This run uses the ASAP7 PDK with modified .lib files. The gates' delay, capacitance and power values were changed, so the results differ from those of the original ASAP7. The other PDK files (.lef, .gds, wire RC) are unchanged.

===== src/rtl/pll_lock_monitor_if.sv =====
// pll_lock_monitor_if: groups the PLL status inputs and the lock/measurement
// outputs of pll_lock_monitor into one bundle.
//   pll_lock   PLL LOCK flag, asynchronous to clk
//   tog        divided toggle from the clkout domain, asynchronous to clk
//   locked     frequency-qualified lock
//   rst_out    downstream core reset, active-high, always ~locked
//   meas_cnt   edge count of the last completed window
//   meas_valid one-cycle pulse when meas_cnt updates
//   fault      sticky lock-loss / frequency-error flag
// modport master: the monitor itself; modport slave: the PLL/core side.
interface pll_lock_monitor_if #(
   parameter int unsigned CNT_W = 16
);
   logic             pll_lock;
   logic             tog;
   logic             locked;
   logic             rst_out;
   logic [CNT_W-1:0] meas_cnt;
   logic             meas_valid;
   logic             fault;

   modport master (
      input  pll_lock, tog,
      output locked, rst_out, meas_cnt, meas_valid, fault
   );

   modport slave (
      output pll_lock, tog,
      input  locked, rst_out, meas_cnt, meas_valid, fault
   );
endinterface


===== src/rtl/pll_lock_monitor.sv =====
// pll_lock_monitor: qualifies the rPLL LOCK flag from the reference-clock side,
// counts rising edges of a divided clkout toggle over fixed gate windows and
// releases the downstream reset only after GOOD_WINDOWS consecutive in-range
// windows. Lock loss or a frequency excursion while running re-asserts reset
// and latches fault.
// Ports:
//   clk  reference clock (PLL clkin net)
//   rst  synchronous active-high reset
//   bus  pll_lock_monitor_if.master (pll_lock, tog in; locked, rst_out,
//        meas_cnt, meas_valid, fault out -- all outputs registered)
module pll_lock_monitor #(
   parameter int unsigned GATE_CYCLES  = 27000,
   parameter int unsigned CNT_W        = 16,
   parameter int unsigned EXP_MIN      = 1680,
   parameter int unsigned EXP_MAX      = 1695,
   parameter int unsigned GOOD_WINDOWS = 4
) (
   input  logic                clk,
   input  logic                rst,
   pll_lock_monitor_if.master  bus
);

   localparam int unsigned GATE_W = (GATE_CYCLES > 1) ? $clog2(GATE_CYCLES) : 1;
   localparam int unsigned GOOD_W = $clog2(GOOD_WINDOWS + 1);

   localparam logic [GATE_W-1:0] GATE_LAST = GATE_W'(GATE_CYCLES - 1);
   localparam logic [GOOD_W-1:0] GOOD_LAST = GOOD_W'(GOOD_WINDOWS - 1);
   localparam logic [CNT_W-1:0]  EXP_MIN_C = CNT_W'(EXP_MIN);
   localparam logic [CNT_W-1:0]  EXP_MAX_C = CNT_W'(EXP_MAX);

   typedef enum logic [1:0] {
      WAIT_LOCK = 2'd0,
      MEASURE   = 2'd1,
      RUN       = 2'd2
   } state_t;

   state_t            state;
   logic              lock_m, lock_s;
   logic              tog_m, tog_s, tog_d;
   logic [GATE_W-1:0] gate;
   logic [CNT_W-1:0]  edges;
   logic [CNT_W-1:0]  edges_nxt;
   logic [GOOD_W-1:0] good;
   logic              locked, rst_out, meas_valid, fault;
   logic [CNT_W-1:0]  meas_cnt;
   logic              rise, close, in_range;

   assign rise  = tog_s & ~tog_d;
   assign close = (gate == GATE_LAST);

   // Saturating edge count including any edge seen this cycle, so an edge on
   // the closing cycle lands in the closing window.
   always_comb begin
      edges_nxt = edges;
      if (rise && (edges != '1)) begin
         edges_nxt = edges + CNT_W'(1);
      end
   end

   assign in_range = (edges_nxt >= EXP_MIN_C) && (edges_nxt <= EXP_MAX_C);

   // Synchronizers, window counters and lock-qualification FSM
   always_ff @(posedge clk) begin
      if (rst) begin
         state      <= WAIT_LOCK;
         lock_m     <= 1'b0;
         lock_s     <= 1'b0;
         tog_m      <= 1'b0;
         tog_s      <= 1'b0;
         tog_d      <= 1'b0;
         gate       <= '0;
         edges      <= '0;
         good       <= '0;
         locked     <= 1'b0;
         rst_out    <= 1'b1;
         meas_cnt   <= '0;
         meas_valid <= 1'b0;
         fault      <= 1'b0;
      end else begin
         lock_m     <= bus.pll_lock;
         lock_s     <= lock_m;
         tog_m      <= bus.tog;
         tog_s      <= tog_m;
         tog_d      <= tog_s;
         meas_valid <= 1'b0;

         case (state)
            WAIT_LOCK: begin
               gate  <= '0;
               edges <= '0;
               good  <= '0;
               if (lock_s) begin
                  state <= MEASURE;
               end
            end

            MEASURE, RUN: begin
               if (!lock_s) begin
                  // Lock loss beats a coincident window close: window dropped.
                  state   <= WAIT_LOCK;
                  gate    <= '0;
                  edges   <= '0;
                  good    <= '0;
                  locked  <= 1'b0;
                  rst_out <= 1'b1;
                  if (state == RUN) begin
                     fault <= 1'b1;
                  end
               end else if (close) begin
                  gate       <= '0;
                  edges      <= '0;
                  meas_cnt   <= edges_nxt;
                  meas_valid <= 1'b1;
                  if (state == MEASURE) begin
                     if (!in_range) begin
                        good <= '0;
                     end else begin
                        good <= good + GOOD_W'(1);
                        if (good == GOOD_LAST) begin
                           state   <= RUN;
                           locked  <= 1'b1;
                           rst_out <= 1'b0;
                        end
                     end
                  end else if (!in_range) begin
                     state   <= WAIT_LOCK;
                     good    <= '0;
                     locked  <= 1'b0;
                     rst_out <= 1'b1;
                     fault   <= 1'b1;
                  end
               end else begin
                  gate  <= gate + GATE_W'(1);
                  edges <= edges_nxt;
               end
            end

            default: begin
               state <= WAIT_LOCK;
            end
         endcase
      end
   end

   assign bus.locked     = locked;
   assign bus.rst_out    = rst_out;
   assign bus.meas_cnt   = meas_cnt;
   assign bus.meas_valid = meas_valid;
   assign bus.fault      = fault;

endmodule

===== src/flat_wrapper.sv =====
// flat-port wrapper written by rule: the top's interface ports become plain ports
module pll_lock_monitor_flat 
#(
   parameter int unsigned GATE_CYCLES  = 27000,
   parameter int unsigned CNT_W        = 16,
   parameter int unsigned EXP_MIN      = 1680,
   parameter int unsigned EXP_MAX      = 1695,
   parameter int unsigned GOOD_WINDOWS = 4
)
  (clk, rst, bus_pll_lock, bus_tog, bus_locked, bus_rst_out, bus_meas_cnt, bus_meas_valid, bus_fault);
  pll_lock_monitor_if #(.CNT_W(CNT_W)) bus_i ();
  input  logic clk;
  input  logic rst;
  input wire logic [$bits(bus_i.pll_lock)-1:0] bus_pll_lock;
  input wire logic [$bits(bus_i.tog)-1:0] bus_tog;
  output wire logic [$bits(bus_i.locked)-1:0] bus_locked;
  output wire logic [$bits(bus_i.rst_out)-1:0] bus_rst_out;
  output wire logic [$bits(bus_i.meas_cnt)-1:0] bus_meas_cnt;
  output wire logic [$bits(bus_i.meas_valid)-1:0] bus_meas_valid;
  output wire logic [$bits(bus_i.fault)-1:0] bus_fault;
  assign bus_i.pll_lock = bus_pll_lock;
  assign bus_i.tog = bus_tog;
  assign bus_locked = bus_i.locked;
  assign bus_rst_out = bus_i.rst_out;
  assign bus_meas_cnt = bus_i.meas_cnt;
  assign bus_meas_valid = bus_i.meas_valid;
  assign bus_fault = bus_i.fault;
  pll_lock_monitor #(.GATE_CYCLES(GATE_CYCLES), .CNT_W(CNT_W), .EXP_MIN(EXP_MIN), .EXP_MAX(EXP_MAX), .GOOD_WINDOWS(GOOD_WINDOWS)) u_core (.clk(clk), .rst(rst), .bus(bus_i));
endmodule

===== config.mk =====
export PLATFORM = asap7
export DESIGN_NAME = pll_lock_monitor_flat
export DESIGN_NICKNAME = d
export VERILOG_FILES = /design/src/rtl/pll_lock_monitor_if.sv /design/src/rtl/pll_lock_monitor.sv /design/src/flat_wrapper.sv
export SDC_FILE = /design/constraint.sdc
export NUM_CORES = 1
export LEC_CHECK = 0
export BUFFER_PORTS_ARGS = -buffer_cell BUFx2_ASAP7_75t_R
export CAP_MARGIN = 5
export CORE_AREA = 1 1 9.8 10
export CORNER = TC
export CTS_BUF_LIST = BUFx4_ASAP7_75t_R BUFx8_ASAP7_75t_R
export CTS_CLUSTER_DIAMETER = 40
export DETAILED_ROUTE_END_ITERATION = 6
export DIE_AREA = 0 0 10.8 11
export GPL_TIMING_DRIVEN = 0
export PLACE_DENSITY = 0.82
export SETUP_SLACK_MARGIN = 15.0
export SLEW_MARGIN = 20
export SYNTH_ARGS = -nofsm -noshare
export SYNTH_HDL_FRONTEND = slang
export SYNTH_SLANG_ARGS = --single-unit
export TC_NLDM_LIB_FILES = /design/modified/asap7sc7p5t_AO_RVT_TT_nldm_211120.lib /design/modified/asap7sc7p5t_INVBUF_RVT_TT_nldm_220122.lib /design/modified/asap7sc7p5t_OA_RVT_TT_nldm_211120.lib /design/modified/asap7sc7p5t_SIMPLE_RVT_TT_nldm_211120.lib /design/modified/asap7sc7p5t_SEQ_RVT_TT_nldm_220123.lib

===== constraint.sdc =====
# times in ps, capacitances in fF
create_clock -name clk -period 287 [get_ports clk]
set_clock_uncertainty 10 [all_clocks]
set_input_delay 57.4 -clock clk [delete_from_list [all_inputs] [get_ports clk]]
set_output_delay 57.4 -clock clk [all_outputs]
set_load 3 [all_outputs]

===== asap7_excerpts/config.mk =====
# Excerpt of asap7/config.mk
# The design's config.mk overrides what is set with ?=.
export DONT_USE_CELLS          = *x1p*_ASAP7* *xp*_ASAP7*
export DONT_USE_CELLS          += SDF* ICG*
export IO_PLACER_H             ?= M4
export IO_PLACER_V             ?= M5
export MIN_ROUTING_LAYER       ?= M2
export MIN_CLK_ROUTING_LAYER   ?= M4
export MAX_ROUTING_LAYER       ?= M7

===== asap7_excerpts/tech.lef =====
# Excerpt of asap7/lef/asap7_tech_1x_201209.lef
LAYER M2
  TYPE ROUTING ;
  DIRECTION HORIZONTAL ;
  WIDTH 0.018 ;
  PITCH 0.045 0.036 ;
END M2
LAYER M3
  TYPE ROUTING ;
  DIRECTION VERTICAL ;
  PITCH 0.036 ;
  WIDTH 0.018 ;
END M3
LAYER M4
  TYPE ROUTING ;
  DIRECTION HORIZONTAL ;
  PITCH 0.048 ;
  WIDTH 0.024 ;
END M4
LAYER M5
  TYPE ROUTING ;
  DIRECTION VERTICAL ;
  PITCH 0.048 ;
  WIDTH 0.024 ;
END M5
LAYER M6
  TYPE ROUTING ;
  DIRECTION HORIZONTAL ;
  PITCH 0.064 ;
  WIDTH 0.032 ;
END M6
LAYER M7
  TYPE ROUTING ;
  DIRECTION VERTICAL ;
  PITCH 0.064 ;
  WIDTH 0.032 ;
  TYPE ROUTING ;
  DIRECTION VERTICAL ;
END M7
# Excerpt of asap7/lef/asap7sc7p5t_28_R_1x_220121a.lef
SITE asap7sc7p5t
  CLASS CORE ;
  SIZE 0.054 BY 0.270 ;
END asap7sc7p5t

===== asap7_excerpts/setRC.tcl =====
# Excerpt of asap7/setRC.tcl
# Resistance in kohm and capacitance in fF, per um of wire. Final timing uses extracted values instead.
set_layer_rc -layer M2 -resistance 4.62311E-02 -capacitance 1.84542E-01
set_layer_rc -layer M3 -resistance 3.63251E-02 -capacitance 1.53955E-01
set_layer_rc -layer M4 -resistance 2.03083E-02 -capacitance 1.89434E-01
set_layer_rc -layer M5 -resistance 1.93005E-02 -capacitance 1.71593E-01
set_layer_rc -layer M6 -resistance 1.18619E-02 -capacitance 1.76146E-01
set_layer_rc -layer M7 -resistance 1.25311E-02 -capacitance 1.47030E-01
set_wire_rc -signal -resistance 3.23151E-02 -capacitance 1.73323E-01
set_wire_rc -clock -resistance 5.13971E-02 -capacitance 1.44549E-01

===== asap7_excerpts/modified/cells.lib =====
/* modified .lib (not the original values) */
/* Excerpt of the modified library that the flow read. It holds, for a selection of cell families,
   the type with the most instances after synthesis (run 1). It also covers part of the worst setup
   path after layout (run 1). Delay tables are given for some arcs of that path, cut to the rows and
   columns near its slews and loads. Where several tables fit an arc's edges, the slowest sets its
   delay; tables that set no delay on this path are left out. The other tables are samples, cut to
   their first index points. Units and nominal conditions, the same in each file, are given once.
   Everything else is left out. */
/* /design/modified/asap7sc7p5t_AO_RVT_TT_nldm_211120.lib (modified) */
library (asap7sc7p5t_AO_RVT_TT_nldm_211120) {
  delay_model : table_lookup;
  capacitive_load_unit (1,ff);
  leakage_power_unit : "1pW";
  time_unit : "1ps";
  voltage_unit : "1V";
  input_threshold_pct_fall : 50;
  input_threshold_pct_rise : 50;
  nom_voltage : 0.7;
  output_threshold_pct_fall : 50;
  output_threshold_pct_rise : 50;
  slew_lower_threshold_pct_fall : 10;
  slew_lower_threshold_pct_rise : 10;
  slew_upper_threshold_pct_fall : 90;
  slew_upper_threshold_pct_rise : 90;
  lu_table_template (delay_template_7x7_x1) {
    variable_1 : input_net_transition;
    variable_2 : total_output_net_capacitance;
  }
  power_lut_template (power_template_7x7_x1) {
    variable_1 : input_transition_time;
    variable_2 : total_output_net_capacitance;
  }
  cell (AO21x1_ASAP7_75t_R) {
    area : 0.08748;
    leakage_power () {
      value : 131.04;
    }
    pin (Y) {
      direction : output;
      function : "(A1 * A2) + (B)";
      internal_power () {
        related_pin : "B";
        when : "(!A1 * !A2)";
        rise_power (power_template_7x7_x1) {
          index_1 ("5, 10");
          index_2 ("0.72, 1.44, 2.88");
          values ( \
            "0.0788362, 0.0819983, 0.0845871", \
            "0.0755914, 0.0785749, 0.0812588" \
          );
        }
      }
    }
    pin (A1) {
      direction : input;
      capacitance : 0.467061;
    }
    pin (A2) {
      direction : input;
      capacitance : 0.478817;
    }
    pin (B) {
      direction : input;
      capacitance : 0.479419;
    }
  }
  cell (AO21x2_ASAP7_75t_R) {
    area : 0.10206;
    pin (Y) {
      direction : output;
      function : "(A1 * A2) + (B)";
      timing () {
        related_pin : "B";
        timing_sense : positive_unate;
        timing_type : combinational;
        when : "(!A1 * A2)";
        cell_rise (delay_template_7x7_x1) {
          index_1 ("10, 20, 40");
          index_2 ("1.44, 2.88");
          values ( \
            "12.2132, 14.5193", \
            "14.4849, 16.7725", \
            "18.0405, 20.3085" \
          );
        }
      }
    }
    pin (A1) {
      direction : input;
      capacitance : 0.467325;
    }
    pin (A2) {
      direction : input;
      capacitance : 0.480312;
    }
    pin (B) {
      direction : input;
      capacitance : 0.480855;
    }
  }
}
/* /design/modified/asap7sc7p5t_INVBUF_RVT_TT_nldm_220122.lib (modified) */
library (asap7sc7p5t_INVBUF_RVT_TT_nldm_211120) {
  lu_table_template (delay_template_7x7_x1) {
    variable_1 : input_net_transition;
    variable_2 : total_output_net_capacitance;
  }
  cell (BUFx2_ASAP7_75t_R) {
    area : 0.0729;
    leakage_power () {
      value : 94.1339;
    }
    pin (Y) {
      direction : output;
      function : "A";
    }
    pin (A) {
      direction : input;
      capacitance : 0.496879;
    }
  }
  cell (BUFx6f_ASAP7_75t_R) {
    area : 0.1458;
    pin (Y) {
      direction : output;
      function : "A";
      timing () {
        related_pin : "A";
        timing_sense : positive_unate;
        timing_type : combinational;
        cell_fall (delay_template_7x7_x1) {
          index_1 ("10, 20");
          index_2 ("2.88, 5.76, 11.52, 23.04");
          values ( \
            "12.7338, 14.3541, 17.0666, 21.9061", \
            "15.3075, 16.9048, 19.6176, 24.4456" \
          );
        }
      }
    }
    pin (A) {
      direction : input;
      capacitance : 1.11867;
    }
  }
  cell (INVx1_ASAP7_75t_R) {
    area : 0.04374;
    leakage_power () {
      value : 55.7631;
    }
    pin (Y) {
      direction : output;
      function : "!A";
      timing () {
        related_pin : "A";
        timing_sense : negative_unate;
        timing_type : combinational;
        cell_rise (delay_template_7x7_x1) {
          index_1 ("5, 10, 20");
          index_2 ("0.72, 1.44");
          values ( \
            "5.52572, 7.873", \
            "6.95949, 9.29272", \
            "9.27456, 12.2149" \
          );
        }
      }
    }
    pin (A) {
      direction : input;
      capacitance : 0.613729;
    }
  }
}
/* /design/modified/asap7sc7p5t_OA_RVT_TT_nldm_211120.lib (modified) */
library (asap7sc7p5t_OA_RVT_TT_nldm_211120) {
  lu_table_template (delay_template_7x7_x1) {
    variable_1 : input_net_transition;
    variable_2 : total_output_net_capacitance;
  }
  cell (OA211x2_ASAP7_75t_R) {
    area : 0.11664;
    leakage_power () {
      value : 93.4831;
    }
    pin (Y) {
      direction : output;
      function : "(A1 * B * C) + (A2 * B * C)";
      timing () {
        related_pin : "A1";
        timing_sense : positive_unate;
        timing_type : combinational;
        cell_rise (delay_template_7x7_x1) {
          index_1 ("5, 10");
          index_2 ("1.44, 2.88, 5.76");
          values ( \
            "14.0666, 16.3052, 20.0428", \
            "14.82, 17.0614, 20.7946" \
          );
        }
      }
    }
    pin (A1) {
      direction : input;
      capacitance : 0.53202;
    }
    pin (A2) {
      direction : input;
      capacitance : 0.56343;
    }
    pin (B) {
      direction : input;
      capacitance : 0.429255;
    }
    pin (C) {
      direction : input;
      capacitance : 0.440855;
    }
  }
}
/* /design/modified/asap7sc7p5t_SIMPLE_RVT_TT_nldm_211120.lib (modified) */
library (asap7sc7p5t_SIMPLE_RVT_TT_nldm_211120) {
  lu_table_template (delay_template_7x7_x1) {
    variable_1 : input_net_transition;
    variable_2 : total_output_net_capacitance;
  }
  power_lut_template (power_template_7x7_x1) {
    variable_1 : input_transition_time;
    variable_2 : total_output_net_capacitance;
  }
  cell (AND3x1_ASAP7_75t_R) {
    area : 0.08748;
    leakage_power () {
      value : 92.6992;
    }
    pin (Y) {
      direction : output;
      function : "(A * B * C)";
    }
    pin (A) {
      direction : input;
      capacitance : 0.513087;
    }
    pin (B) {
      direction : input;
      capacitance : 0.481123;
    }
    pin (C) {
      direction : input;
      capacitance : 0.480492;
    }
  }
  cell (AND5x1_ASAP7_75t_R) {
    area : 0.11664;
    pin (Y) {
      direction : output;
      function : "(A * B * C * D * E)";
      timing () {
        related_pin : "E";
        timing_sense : positive_unate;
        timing_type : combinational;
        cell_rise (delay_template_7x7_x1) {
          index_1 ("5, 10, 20");
          index_2 ("5.76, 11.52");
          values ( \
            "42.447, 58.932", \
            "43.1318, 59.6117", \
            "44.2459, 60.7203" \
          );
        }
      }
    }
    pin (A) {
      direction : input;
      capacitance : 0.448445;
    }
    pin (B) {
      direction : input;
      capacitance : 0.406866;
    }
    pin (C) {
      direction : input;
      capacitance : 0.406059;
    }
    pin (D) {
      direction : input;
      capacitance : 0.407311;
    }
    pin (E) {
      direction : input;
      capacitance : 0.439371;
    }
  }
  cell (NAND2x1_ASAP7_75t_R) {
    area : 0.08748;
    leakage_power () {
      value : 94.8849;
    }
    pin (Y) {
      direction : output;
      function : "(!A) + (!B)";
      timing () {
        related_pin : "A";
        timing_sense : negative_unate;
        timing_type : combinational;
        cell_rise (delay_template_7x7_x1) {
          index_1 ("5, 10, 20");
          index_2 ("0.72, 1.44, 2.88");
          values ( \
            "8.19791, 10.5396, 15.107", \
            "9.55307, 11.9717, 16.5238", \
            "12.4431, 14.8161, 19.4246" \
          );
        }
      }
    }
    pin (A) {
      direction : input;
      capacitance : 0.881263;
    }
    pin (B) {
      direction : input;
      capacitance : 0.881395;
    }
  }
  cell (NOR2x1_ASAP7_75t_R) {
    area : 0.08748;
    leakage_power () {
      value : 51.6996;
    }
    pin (Y) {
      direction : output;
      function : "(!A * !B)";
    }
    pin (A) {
      direction : input;
      capacitance : 1.07146;
    }
    pin (B) {
      direction : input;
      capacitance : 1.08838;
    }
  }
  cell (NOR2x2_ASAP7_75t_R) {
    area : 0.1458;
    pin (Y) {
      direction : output;
      function : "(!A * !B)";
      timing () {
        related_pin : "A";
        timing_sense : negative_unate;
        timing_type : combinational;
        cell_rise (delay_template_7x7_x1) {
          index_1 ("5, 10, 20");
          index_2 ("1.44, 2.88, 5.76");
          values ( \
            "5.27785, 6.89657, 10.0813", \
            "6.12186, 7.75107, 10.9518", \
            "7.45321, 9.27293, 12.4978" \
          );
        }
      }
    }
    pin (A) {
      direction : input;
      capacitance : 2.06595;
    }
    pin (B) {
      direction : input;
      capacitance : 2.19439;
    }
  }
  cell (OR3x1_ASAP7_75t_R) {
    area : 0.08748;
    leakage_power () {
      value : 52.3568;
    }
    pin (Y) {
      direction : output;
      function : "(A) + (B) + (C)";
      internal_power () {
        related_pin : "C";
        rise_power (power_template_7x7_x1) {
          index_1 ("5, 10, 20");
          index_2 ("0.72, 1.44");
          values ( \
            "0.0840406, 0.0875568", \
            "0.080942, 0.0843929", \
            "0.0777168, 0.0804151" \
          );
        }
      }
    }
    pin (A) {
      direction : input;
      capacitance : 0.585594;
    }
    pin (B) {
      direction : input;
      capacitance : 0.547531;
    }
    pin (C) {
      direction : input;
      capacitance : 0.547815;
    }
  }
  cell (OR4x1_ASAP7_75t_R) {
    area : 0.10206;
    pin (Y) {
      direction : output;
      function : "(A) + (B) + (C) + (D)";
      timing () {
        related_pin : "C";
        timing_sense : positive_unate;
        timing_type : combinational;
        cell_fall (delay_template_7x7_x1) {
          index_1 ("5, 10, 20");
          index_2 ("0.72, 1.44, 2.88");
          values ( \
            "21.9436, 24.4226, 28.4584", \
            "22.5835, 25.0666, 29.0968", \
            "23.8167, 26.3091, 30.3283" \
          );
        }
      }
    }
    pin (A) {
      direction : input;
      capacitance : 0.590213;
    }
    pin (B) {
      direction : input;
      capacitance : 0.546336;
    }
    pin (C) {
      direction : input;
      capacitance : 0.542299;
    }
    pin (D) {
      direction : input;
      capacitance : 0.56156;
    }
  }
  cell (XNOR2x2_ASAP7_75t_R) {
    area : 0.16038;
    leakage_power () {
      value : 208.153;
    }
    pin (Y) {
      direction : output;
      function : "(A * B) + (!A * !B)";
    }
    pin (A) {
      direction : input;
      capacitance : 1.0991;
    }
    pin (B) {
      direction : input;
      capacitance : 1.06259;
    }
  }
  cell (XOR2x2_ASAP7_75t_R) {
    area : 0.16038;
    pin (Y) {
      direction : output;
      function : "(A * !B) + (!A * B)";
      timing () {
        related_pin : "A";
        timing_sense : positive_unate;
        timing_type : combinational;
        when : "!B";
        cell_fall (delay_template_7x7_x1) {
          index_1 ("5, 10, 20, 40");
          index_2 ("1.44, 2.88");
          values ( \
            "20.679, 23.5454", \
            "21.7755, 24.6383", \
            "24.3027, 27.1567", \
            "29.4585, 32.3142" \
          );
        }
      }
    }
    pin (A) {
      direction : input;
      capacitance : 1.04055;
    }
    pin (B) {
      direction : input;
      capacitance : 1.0984;
    }
  }
}
/* /design/modified/asap7sc7p5t_SEQ_RVT_TT_nldm_220123.lib (modified) */
library (asap7sc7p5t_SEQ_RVT_TT_nldm_220123) {
  lu_table_template (delay_template_7x7) {
    variable_1 : input_net_transition;
    variable_2 : total_output_net_capacitance;
  }
  power_lut_template (passive_power_template_7x1) {
    variable_1 : input_transition_time;
  }
  cell (DFFHQNx1_ASAP7_75t_R) {
    area : 0.2916;
    leakage_power () {
      value : 209.061;
    }
    pin (QN) {
      direction : output;
      function : "IQN";
      timing () {
        related_pin : "CLK";
        timing_sense : non_unate;
        timing_type : rising_edge;
        cell_fall (delay_template_7x7) {
          index_1 ("10, 20");
          index_2 ("0.72, 1.44, 2.88");
          values ( \
            "31.5807, 35.0856, 40.6577", \
            "33.7725, 37.2784, 42.8494" \
          );
        }
      }
    }
    pin (CLK) {
      direction : input;
      capacitance : 0.427262;
      internal_power () {
        when : "(!D * !QN)";
        fall_power (passive_power_template_7x1) {
          index_1 ("5, 10");
          values ( \
            "0.372994, 0.370763" \
          );
        }
      }
    }
    pin (D) {
      direction : input;
      capacitance : 0.50294;
    }
    ff (IQN,IQNN) {
      clocked_on : "CLK";
      next_state : "!D";
    }
  }
}

# results with the modified .lib
* Word level (Yosys, flattened, before mapping)
Cells that the tools add are included.
** Word-level totals
- Register bits :: 61
- Input bits :: 4
- Logic and storage cells :: 89
** Cells by class
- Add/sub/neg operators :: 3
- Order comparisons :: 2
- Equal/unequal tests :: 16
- Mux-type cells :: 38
- Bitwise operators :: 4
- Reductions and logical operators :: 12
** Operators by type and width (number)
- $mux 16 :: 3
- $pmux 16 s2 :: 1
- $mux 15 :: 2
- $pmux 15 s2 :: 1
- $mux 1 :: 17
- $add 16x1->16 const B :: 1
- $ge 16x11->1 const B :: 1
- $le 16x11->1 const B :: 1
- $ne 16x16->1 const B :: 1
- $add 15x1->15 const B :: 1
- $eq 15x15->1 const B :: 1
- $mux 3 :: 5
- $reduce_and 5->1 :: 3
- $mux 2 :: 7
- $ne 3x3->1 const B :: 4
- $ne 4x4->1 const B :: 3
- $ne 2x2->1 const B :: 3
- $pmux 3 s2 :: 1
- $reduce_and 3->1 :: 2
- $pmux 2 s2 :: 1
- $reduce_bool 2->1 :: 2
- $add 3x1->3 const B :: 1
- $eq 3x2->1 const B :: 1
- $not 1->1 :: 3
- other kinds (8) :: 9

* Logic depth before layout (Yosys ltp)
Gate-level depths: netlist (run 1).
- Depth after elaboration :: 11
- Gate-level depth with buffers :: 11

* Least setup slack after synthesis (run 1)
Ideal clock, no wire load.
- Path kind :: reg2reg
- Start point :: reg u_core.edges[2]
- End point :: reg u_core.good[1]
- Arrival time :: 256.7 ps
- Required time :: 268.8 ps
- Slack :: 12.1 ps
- Cell stages (with the launch flop) :: 11
- Path buffers :: 2
- Period minus slack after synthesis :: 274.9 ps
- Path through :: DFFHQNx1 -> OR5x1 -> OR4x1 -> BUFx6f -> OR4x1 -> XOR2x2 -> OR5x1 -> BUFx6f -> NOR2x1 -> AND5x1 -> AO21x2
** Between the ends
- Longest elaborated chain between the ends :: 10
** Ends and longest elaborated chain
- from (decl) :: RTL line pll_lock_monitor.sv:41 : logic [CNT_W-1:0] edges;
- from (signal assigned) :: RTL line pll_lock_monitor.sv:134 : edges <= edges_nxt;
- branches (longest 2 deep; another with $add 16x1->16)
- $mux 16 * :: RTL line pll_lock_monitor.sv:55 : if (rise && (edges != '1)) begin
- $ge 16x11->1 or $le 16x11->1 (tied branches) :: RTL line pll_lock_monitor.sv:60 : assign in_range = (edges_nxt >= EXP_MIN_C) && (edges_nxt <= EXP_MAX_C);
- $logic_and 1x1->1 * :: RTL line pll_lock_monitor.sv:60
- $mux 3 :: RTL line pll_lock_monitor.sv:115 : if (!in_range) begin
- $mux 3 :: RTL line pll_lock_monitor.sv:114 : if (state == MEASURE) begin
- $mux 3 :: RTL line pll_lock_monitor.sv:109 : end else if (close) begin
- $mux 3 :: RTL line pll_lock_monitor.sv:98 : if (!lock_s) begin
- $pmux 3 s2 :: RTL line pll_lock_monitor.sv:87 : case (state)
- to (signal assigned) :: RTL line pll_lock_monitor.sv:118 : good <= good + GOOD_W'(1);
- to (decl) :: RTL line pll_lock_monitor.sv:43 : logic [GOOD_W-1:0] good;
Every way passes the cells marked *. The select of a mux whose other input is x is not followed.
A chain may end at the register's enable or synchronous reset.

* Worst setup path in the final report (run 1)
- Start point :: reg u_core.edges[4]
- End point :: reg u_core.good[1]
Same word-level chain as after synthesis.

* The excerpt's cells in the synthesized netlist (run 1)
** Cells by type
- DFFHQNx1 :: number 61, total area 17.788 um^2
- INVx1 :: number 44, total area 1.925 um^2
- OR3x1 :: number 30, total area 2.624 um^2
- AO21x1 :: number 25, total area 2.187 um^2
- NAND2x1 :: number 22, total area 1.925 um^2
- NOR2x1 :: number 21, total area 1.837 um^2
- AND3x1 :: number 20, total area 1.750 um^2
- BUFx2 :: number 17, total area 1.239 um^2
- OA211x2 :: number 16, total area 1.866 um^2
- OR4x1 :: number 10, total area 1.021 um^2
- XNOR2x2 :: number 9, total area 1.443 um^2
- XOR2x2 :: number 3, total area 0.481 um^2
- BUFx6f :: number 2, total area 0.292 um^2
- AND5x1 :: number 2, total area 0.233 um^2
- AO21x2 :: number 1, total area 0.102 um^2
- other types (15) :: number 88, total area 9.594 um^2
- total :: number 371, total area 46.306 um^2

* Cell delays on the worst setup path of the routed design (run 1)
Extracted parasitics: loads include the wires, and delays are computed at the effective capacitance, not at the whole load.
** Launch
- Path kind :: reg2reg
- Clock arrival at the launching flip-flop :: 43.4 ps
** Arc by arc
- DFFHQNx1 :: arc CLK -> QN, edges rise -> fall, wire delay to the input 0.0 ps, input slew 15.1 ps, fanout 2, load 1.77 fF, arc delay 37.4 ps, output arrival 80.8 ps
- OR5x1 :: arc E -> Y, edges fall -> fall, wire delay to the input 0.2 ps, input slew 18.6 ps, fanout 3, load 2.74 fF, arc delay 36.0 ps, output arrival 117.0 ps
- OR4x1 :: arc C -> Y, edges fall -> fall, wire delay to the input 0.1 ps, input slew 19.1 ps, fanout 1, load 1.31 fF, arc delay 25.7 ps, output arrival 142.9 ps
- BUFx6f :: arc A -> Y, edges fall -> fall, wire delay to the input 0.1 ps, input slew 11.3 ps, fanout 9, load 7.81 fF, arc delay 15.1 ps, output arrival 158.1 ps
- OR4x1 :: arc C -> Y, edges fall -> fall, wire delay to the input 1.3 ps, input slew 11.4 ps, fanout 1, load 1.16 fF, arc delay 24.2 ps, output arrival 183.7 ps
- XOR2x2 :: arc A -> Y, edges fall -> fall, wire delay to the input 0.1 ps, input slew 10.6 ps, fanout 2, load 1.35 fF, arc delay 21.7 ps, output arrival 205.5 ps
- OR5x1 :: arc A -> Y, edges fall -> fall, wire delay to the input 0.1 ps, input slew 9.2 ps, fanout 1, load 1.72 fF, arc delay 26.3 ps, output arrival 231.9 ps
- BUFx6f :: arc A -> Y, edges fall -> fall, wire delay to the input 0.4 ps, input slew 14.8 ps, fanout 5, load 5.58 fF, arc delay 15.2 ps, output arrival 247.5 ps
- NOR2x2 :: arc A -> Y, edges fall -> rise, wire delay to the input 0.7 ps, input slew 8.6 ps, fanout 4, load 2.55 fF, arc delay 7.1 ps, output arrival 255.3 ps
- AND5x1 :: arc E -> Y, edges rise -> rise, wire delay to the input 0.2 ps, input slew 9.9 ps, fanout 1, load 0.63 fF, arc delay 28.4 ps, output arrival 283.9 ps
- AO21x2 :: arc B -> Y, edges rise -> rise, wire delay to the input 0.0 ps, input slew 11.1 ps, fanout 1, load 0.56 fF, arc delay 11.0 ps, output arrival 295.0 ps
** At the end point
- Arrival time :: 295.0 ps
- Required time :: 312.5 ps
- Slack :: 17.5 ps

# results with the modified .lib
==> results of run 1 <==
-- worst max-delay path by stage --
stage                                end             from
after floorplan           u_core.good[2]  u_core.edges[3]
after global placement    u_core.good[2]  u_core.edges[3]
after detailed placement  u_core.good[2]  u_core.edges[3]
after CTS                 u_core.good[2]  u_core.edges[2]
after global routing      u_core.good[1]  u_core.edges[4]
final                     u_core.good[1]  u_core.edges[4]
-- cells by family after synthesis --
family / count (synthesis)
compound gates: 83
xor+xnor: 12
buf+inv: 65
flops: 61
simple gates: 150
-- power by group through the flow --
stage,clock (mW),combinational (mW),sequential (mW)
finish,0.158,0.00855,0.166
global route,0.169,0.00904,0.166
CTS,0.160,0.00859,0.166
detailed placement,0,0.00856,0.171
global placement,0,0.00854,0.171
floorplan,0,0.00631,0.171
-- through the flow --
stage / hold slack [ps] / area (sq um) / setup slack (ps) / utilization [%] / power (mW)
floorplan: 19.8 / 46.4 / 15.1 / - / 0.177
global placement: 19.9 / 50.0 / 5.49 / 64.1 / 0.180
detailed placement: 20.6 / 50.0 / 3.40 / 64.1 / 0.180
CTS: 17.6 / 52.4 / 19.1 / 67.2 / 0.335
global route: 15.8 / 52.7 / 16.0 / 67.6 / 0.344
finish: 17.8 / 52.7 / 17.5 / 67.6 / 0.333
-- cell type report --
cell class / count / area (sq um)
Tap cell: 66 / 1.92
Clock buffer: 13 / 1.47
Sequential cell: 61 / 17.8
Inverter: 44 / 1.92
Multi-Input combinational cell: 245 / 25.0
Fill cell: 417 / 25.2
Timing Repair Buffer: 33 / 2.61
Buffer: 21 / 1.76
Clock inverter: 3 / 0.233
-- critical path, cell delays in order (launching register included) --
cell and delay, ps:
DFFHQNx1 37, OR5x1 36, OR4x1 26, BUFx6f 15, OR4x1 24, XOR2x2 22
OR5x1 26, BUFx6f 15, NOR2x2 7, AND5x1 28, AO21x2 11
-- Yosys cell counts (all sizes together) --
cell type / n / area, sq um
AND2: 18 / 1.57
AND3: 20 / 1.75
AND4: 2 / 0.204
AND5: 2 / 0.233
AO21: 26 / 2.29
AO221: 2 / 0.292
AO32: 2 / 0.233
AOI21: 12 / 1.40
AOI211: 1 / 0.175
BUF: 21 / 1.71
DFFHQN: 61 / 17.8
INV: 44 / 1.92
NAND2: 22 / 1.92
NAND3: 2 / 0.321
NOR2: 21 / 1.84
NOR3: 5 / 0.802
OA21: 13 / 1.33
OA211: 16 / 1.87
OA33: 1 / 0.146
OAI21: 7 / 0.816
OAI22: 3 / 0.437
OR2: 14 / 1.22
OR3: 30 / 2.62
OR4: 10 / 1.02
OR5: 4 / 0.467
XNOR2: 9 / 1.44
XOR2: 3 / 0.481
-- flip-flops by register name, indices dropped and copies added (netlist names), 2 cells and up --
signal	flops
u_core.edges	16
u_core.state	2
u_core.gate	15
u_core.good	3
u_core.bus.meas_cnt	16
-- what timing repair did --
item | 4_1_cts | 5_1_grt
resized for setup | 2 | 2
pin swaps | 2 | 6
setup buffers | 7 | 3
setup endpoints to repair | 5 | 5
-- per-layer routing --
metal | global-route usage (%) | part of all wire, %
M7 | 0 | 0
M6 | 0 | 0
M5 | 3.11 | 2.5
M4 | 2.70 | 11
M3 | 17.6 | 48
M2 | 21.3 | 39
==> run metrics, run 1 <==
Slew headroom ~87%; DRC 0; clock latency reported for the late side of the worst-skew pair 43 ps; Num CTS Buffers 9; most common cell after layout, fill and taps aside DFFHQNx1; synthesized area approximately 46 sq um; DIE HEIGHT about 11 um; setup TNS 0 ps; max-slew violation count 0; Simple-Gate Fraction of Synth Area about 30%; Final Cycle Share between 90% and 100%; vias in the first global route between 3000 and 4000; Combinational Power Share 2.6%; Die ar. around 120 sq um; I/O pins 24; worst r2r path cells 10; M3 WL ~400 um; wirelength, routed approximately 830 um; RSZ-0062 raised after global routing false; Post-CTS Hold Fix Bufs 0; HP Class in -> reg; Reg-to-Reg Start u_core.edges[4]; starting density of the core 59.4%; M4 wire len between 80 and 90 um; type of origin of the critical path flop; global-route wire length before repair between 1000 and 1500 um; most frequent cells in the layout 61 x DFFHQNx1, 44 x INVx1, 40 x BUFx2; R2R setup slack approximately 18 ps; Post-DRT Antenna Nets 0; fin crit period around 270 ps; Setup Crit Path Kind reg -> reg; Avg Inst Size Synth around 0.12 sq um; Clock Sinks 61; Clock Path Buffers 2; xor/xnor cell area share of the yosys netlist 4.16%; drt pass-1 iters 4; row cnt 33; clock power share between 40% and 50%; Pint around 0.24 mW; final net count between 400 and 500; Max-Cap Viols 0; reg2reg end u_core.good[1]; Diodes inserted 0; Max Clk Rate roughly 3.7 GHz; Adder-Cell Fraction of Synth Area 0%; H-tree depth 3; initial drt markers 98; YS warnings 1; Distinct cells, synth 30; CTS tree done; clock slew at reported path FFs around 15 ps; Hold Vio Cnt, Final 0; Final setup viols 0; M2 WL 320 um; Worst-Margin Slew between 40 and 50 ps; grt ovf 0; Synth Register Bits between 60 and 70; width of the chip around 11 um; Area Growth Syn to Fin 13.8%; Crit path arrival time a little under 300 ps; crit end category flop; Switch Pwr roughly 0.094 mW; maximum vdd ir drop between 0.0015 and 0.002 V; CP Max Fanout 9; worst hold stages 2; Core Box Area between 70 and 80 sq um; register area share after synthesis roughly two fifths; sequential share of power ~50%; Compound-Gate Fraction of Synth Area slightly below 20%; worst hold endpoint u_core.lock_m; Worst Path Required 313 ps; largest family of logic cells by synthesized area simple AND/OR/NAND/NOR gates; leakage power total approximately 44 nW; Total GRT Usage 9.13%; placed cells 460; routability cong. 0.562; switch share ~28%; share of layout cells above drive strength 1 between 30 and 40%; vias per inst a little under 7; fin cells about 490; Cell Pwr Density ~6300 nW/um^2; largest net degree at the start of global routing 11; Gate Count Post-Synth roughly 370; Mapped Nets 375; total number of vias roughly 3300; status finished, final reports clean; worst min-delay path startpoint bus_pll_lock; Root Driver BUFx4; hpwl dp around 600 um; WL per Instance between 1.5 and 2 um; Port Buffers 23
Power figures use the tool's default switching activity.
==> inputs of run 2 (changes only) <==
--- a/config.mk
+++ b/config.mk
@@ -7,14 +7,15 @@
 export LEC_CHECK = 0
 export BUFFER_PORTS_ARGS = -buffer_cell BUFx2_ASAP7_75t_R
 export CAP_MARGIN = 5
-export CORE_AREA = 1 1 9.8 10
+export CORE_AREA = 1 1 11.9 12.1
 export CORNER = TC
 export CTS_BUF_LIST = BUFx4_ASAP7_75t_R BUFx8_ASAP7_75t_R
 export CTS_CLUSTER_DIAMETER = 40
 export DETAILED_ROUTE_END_ITERATION = 6
-export DIE_AREA = 0 0 10.8 11
+export DIE_AREA = 0 0 12.9 13.1
 export GPL_TIMING_DRIVEN = 0
-export PLACE_DENSITY = 0.82
+export MAX_ROUTING_LAYER = M5
+export PLACE_DENSITY = 0.58
 export SETUP_SLACK_MARGIN = 15.0
 export SLEW_MARGIN = 20
 export SYNTH_ARGS = -nofsm -noshare
# results with the modified .lib
==> run 2 against run 1 <==
Combinational power up 3.6%. Worst hold slack better by 0.64 ps. Total power is 0.35% higher. Sequential share of layout area decreased by 0.61 points. Core utilization decreased by 22 points. Global-route usage is essentially flat. Clock power about the same. Sequential power is essentially flat. Register-to-register slack improved by 2 ps. Maximum frequency increased by 0.70%. Setup slack better by 1.9 ps. Routed wire length increased by 10%.
==> run metrics, run 2 (same netlist as run 1, synthesis figures left out) <==
Num CTS Buffers 9 (unchanged); biggest regs u_core.bus.meas_cnt (16), u_core.edges (16), u_core.gate (15); Port Buffers 23 (unchanged); leakage power total 44.4 nW (+2.0%); most frequent cells in the layout 61 x DFFHQNx1, 44 x INVx1, 40 x BUFx2; Final Cycle Share 93.3% (-0.65 points); DIE HEIGHT 13.1 um (+19%); drt pass-1 iters 4 (unchanged); CP Max Fanout 7 (-2); share of layout cells above drive strength 1 36.2% (+0.76 points); Post-CTS Hold Fix Bufs 0 (unchanged); clock slew at reported path FFs 14 ps (about the same); Worst-Margin Slew 45.4 ps (+2.48 ps); Final setup viols 0 (unchanged); Die ar. 169 sq um (+42%); vias per inst 6.48 (-5.1%); hpwl dp 656 um (+9.1%); most common cell after layout, fill and taps aside DFFHQNx1; Post-DRT Antenna Nets 0 (unchanged); vias in the first global route 3054 (+0.66%); fin cells 505 (+3.9%); row cnt 40 (+21%); M2 WL 402 um (+26%); RSZ-0062 raised after global routing true; Worst Path Required 312 ps (about the same); H-tree depth 3 (unchanged); I/O pins 24 (unchanged); clock latency reported for the late side of the worst-skew pair 43 ps (about the same); placed cells 474 (+3.0%); Hold Vio Cnt, Final 0 (unchanged); largest net degree at the start of global routing 11 (unchanged); Core Box Area 117 sq um (+50%); type of origin of the critical path flop; Area Growth Syn to Fin 15.9%; wirelength, routed 918 um (+10%); total power draw 0.334 mW (+0.35%); final net count 425 (+1.4%); Clock Sinks 61 (unchanged); Diodes inserted 0 (unchanged); max-slew violation count 0 (unchanged); Max-Cap Viols 0 (unchanged); Total GRT Usage 9.09% (-0.037 points); M4 wire len 61 um (-31%); routability cong. 0.559 (-0.59%); setup TNS 0 ps (unchanged); Critical Path, Cell by Cell OR5x1, OR4x1, BUFx6f, OR4x1, XOR2x2, OR5x1, BUFx6f, NOR2x2, AND5x1, AO21x2; status finished, final reports clean; Filler Cell Count 621 (+49%); starting density of the core 39.5% (-20 points); global-route wire length before repair 1470 um (+6.4%); DRC 0 (unchanged); Setup WS post-layout 19.4 ps (+1.86 ps); Clock Path Buffers 2 (unchanged); grt ovf 0 (unchanged); cell at the slowest stage of the critical path DFFHQNx1; biggest cell delay along the critical path 37 ps (about the same); M3 WL 433 um (+8.3%); Crit path arrival time 292 ps (-3 ps); Setup Crit Path Kind reg -> reg; R2R setup slack 19 ps (+2 ps); Cell Pwr Density 6230 nW/um^2 (-1.5%); HP Class in -> reg; CTS tree done; width of the chip 12.9 um (+19%); Max Clk Rate 3.74 GHz (+0.70%); WL per Instance 1.82 um (+6.3%); Post-Place Worst Slack 2.62 ps (-0.783 ps); crit end category flop; total number of vias 3271 (-1.4%); initial drt markers 77 (-21%); Root Driver BUFx4; maximum vdd ir drop 0.00313 V (+63%); fin crit period 268 ps (-1.86 ps); Slew headroom 85.8% (-0.78 points)
==> run 2: changes by cell type in the layout (fill, tap and decap cells not counted), sizes merged <==
cell	before	now
BUF	67	74
INV	47	45
==> run 2: metal layers <==
metal	part of all wire, %	vias up	GRT usage, %
M1	-	1363	-
M2	44	1758	16.3
M3	47	126	13.5
M4	6.6	24	2.04
M5	2.3	0	2.36
M6	0	0	-
M7	0	-	-
==> run 2: final cells by class <==
cell class | instances | area, sq um | area share, %
Multi-Input combinational cell | 245 | 25.0 | 46.6
Sequential cell | 61 | 17.8 | 33.1
Timing Repair Buffer | 39 | 3.16 | 5.90
Tap cell | 80 | 2.33 | 4.35
Inverter | 44 | 1.92 | 3.59
Buffer | 21 | 1.76 | 3.29
Clock buffer | 14 | 1.65 | 3.07
Clock inverter | 1 | 0.0583 | 0.109
==> run 2: per-stage QoR <==
stage | instance area (sq um) | util [%] | hold slack (ps)
after global placement | 50.4 | 43.0 | 19.8
after detailed placement | 50.4 | 43.0 | 20.2
after floorplan | 46.4 | - | 19.8
after CTS | 52.7 | 45.0 | 17.4
after global routing | 53.7 | 45.8 | 15.9
final | 53.7 | 45.8 | 18.5
==> run 2: path summary, 6_finish.rpt <==
check | endpoint | depth (start not counted) | from
worst min-delay path | u_core.lock_m | 2 | bus_pll_lock
worst min register to register | u_core.tog_s | 1 | u_core.tog_m
worst max-delay path | u_core.good[1] | 10 | u_core.edges[4]
worst max register to register | u_core.good[1] | 10 | u_core.edges[4]
==> run 2: power by group <==
group | switching, mW | total, mW | internal (mW)
clock network | 0.0809 | 0.159 | 0.0782
registers | 0.00113 | 0.166 | 0.165
logic | 0.00658 | 0.00886 | 0.00225
==> run 2: critical path, delay by kind of cell (launching register included) <==
family          cells  cell delay, ps
compound gates      1              11
xor+xnor            1              22
buf+inv             2              29
flops               1              37
simple gates        6             149
==> run 2: what timing repair did <==
action	4_1_cts	5_1_grt
cloned	0	0
resized for setup	0	7
setup endpoints to repair	5	4
pin swaps	2	10
setup buffers	7	9
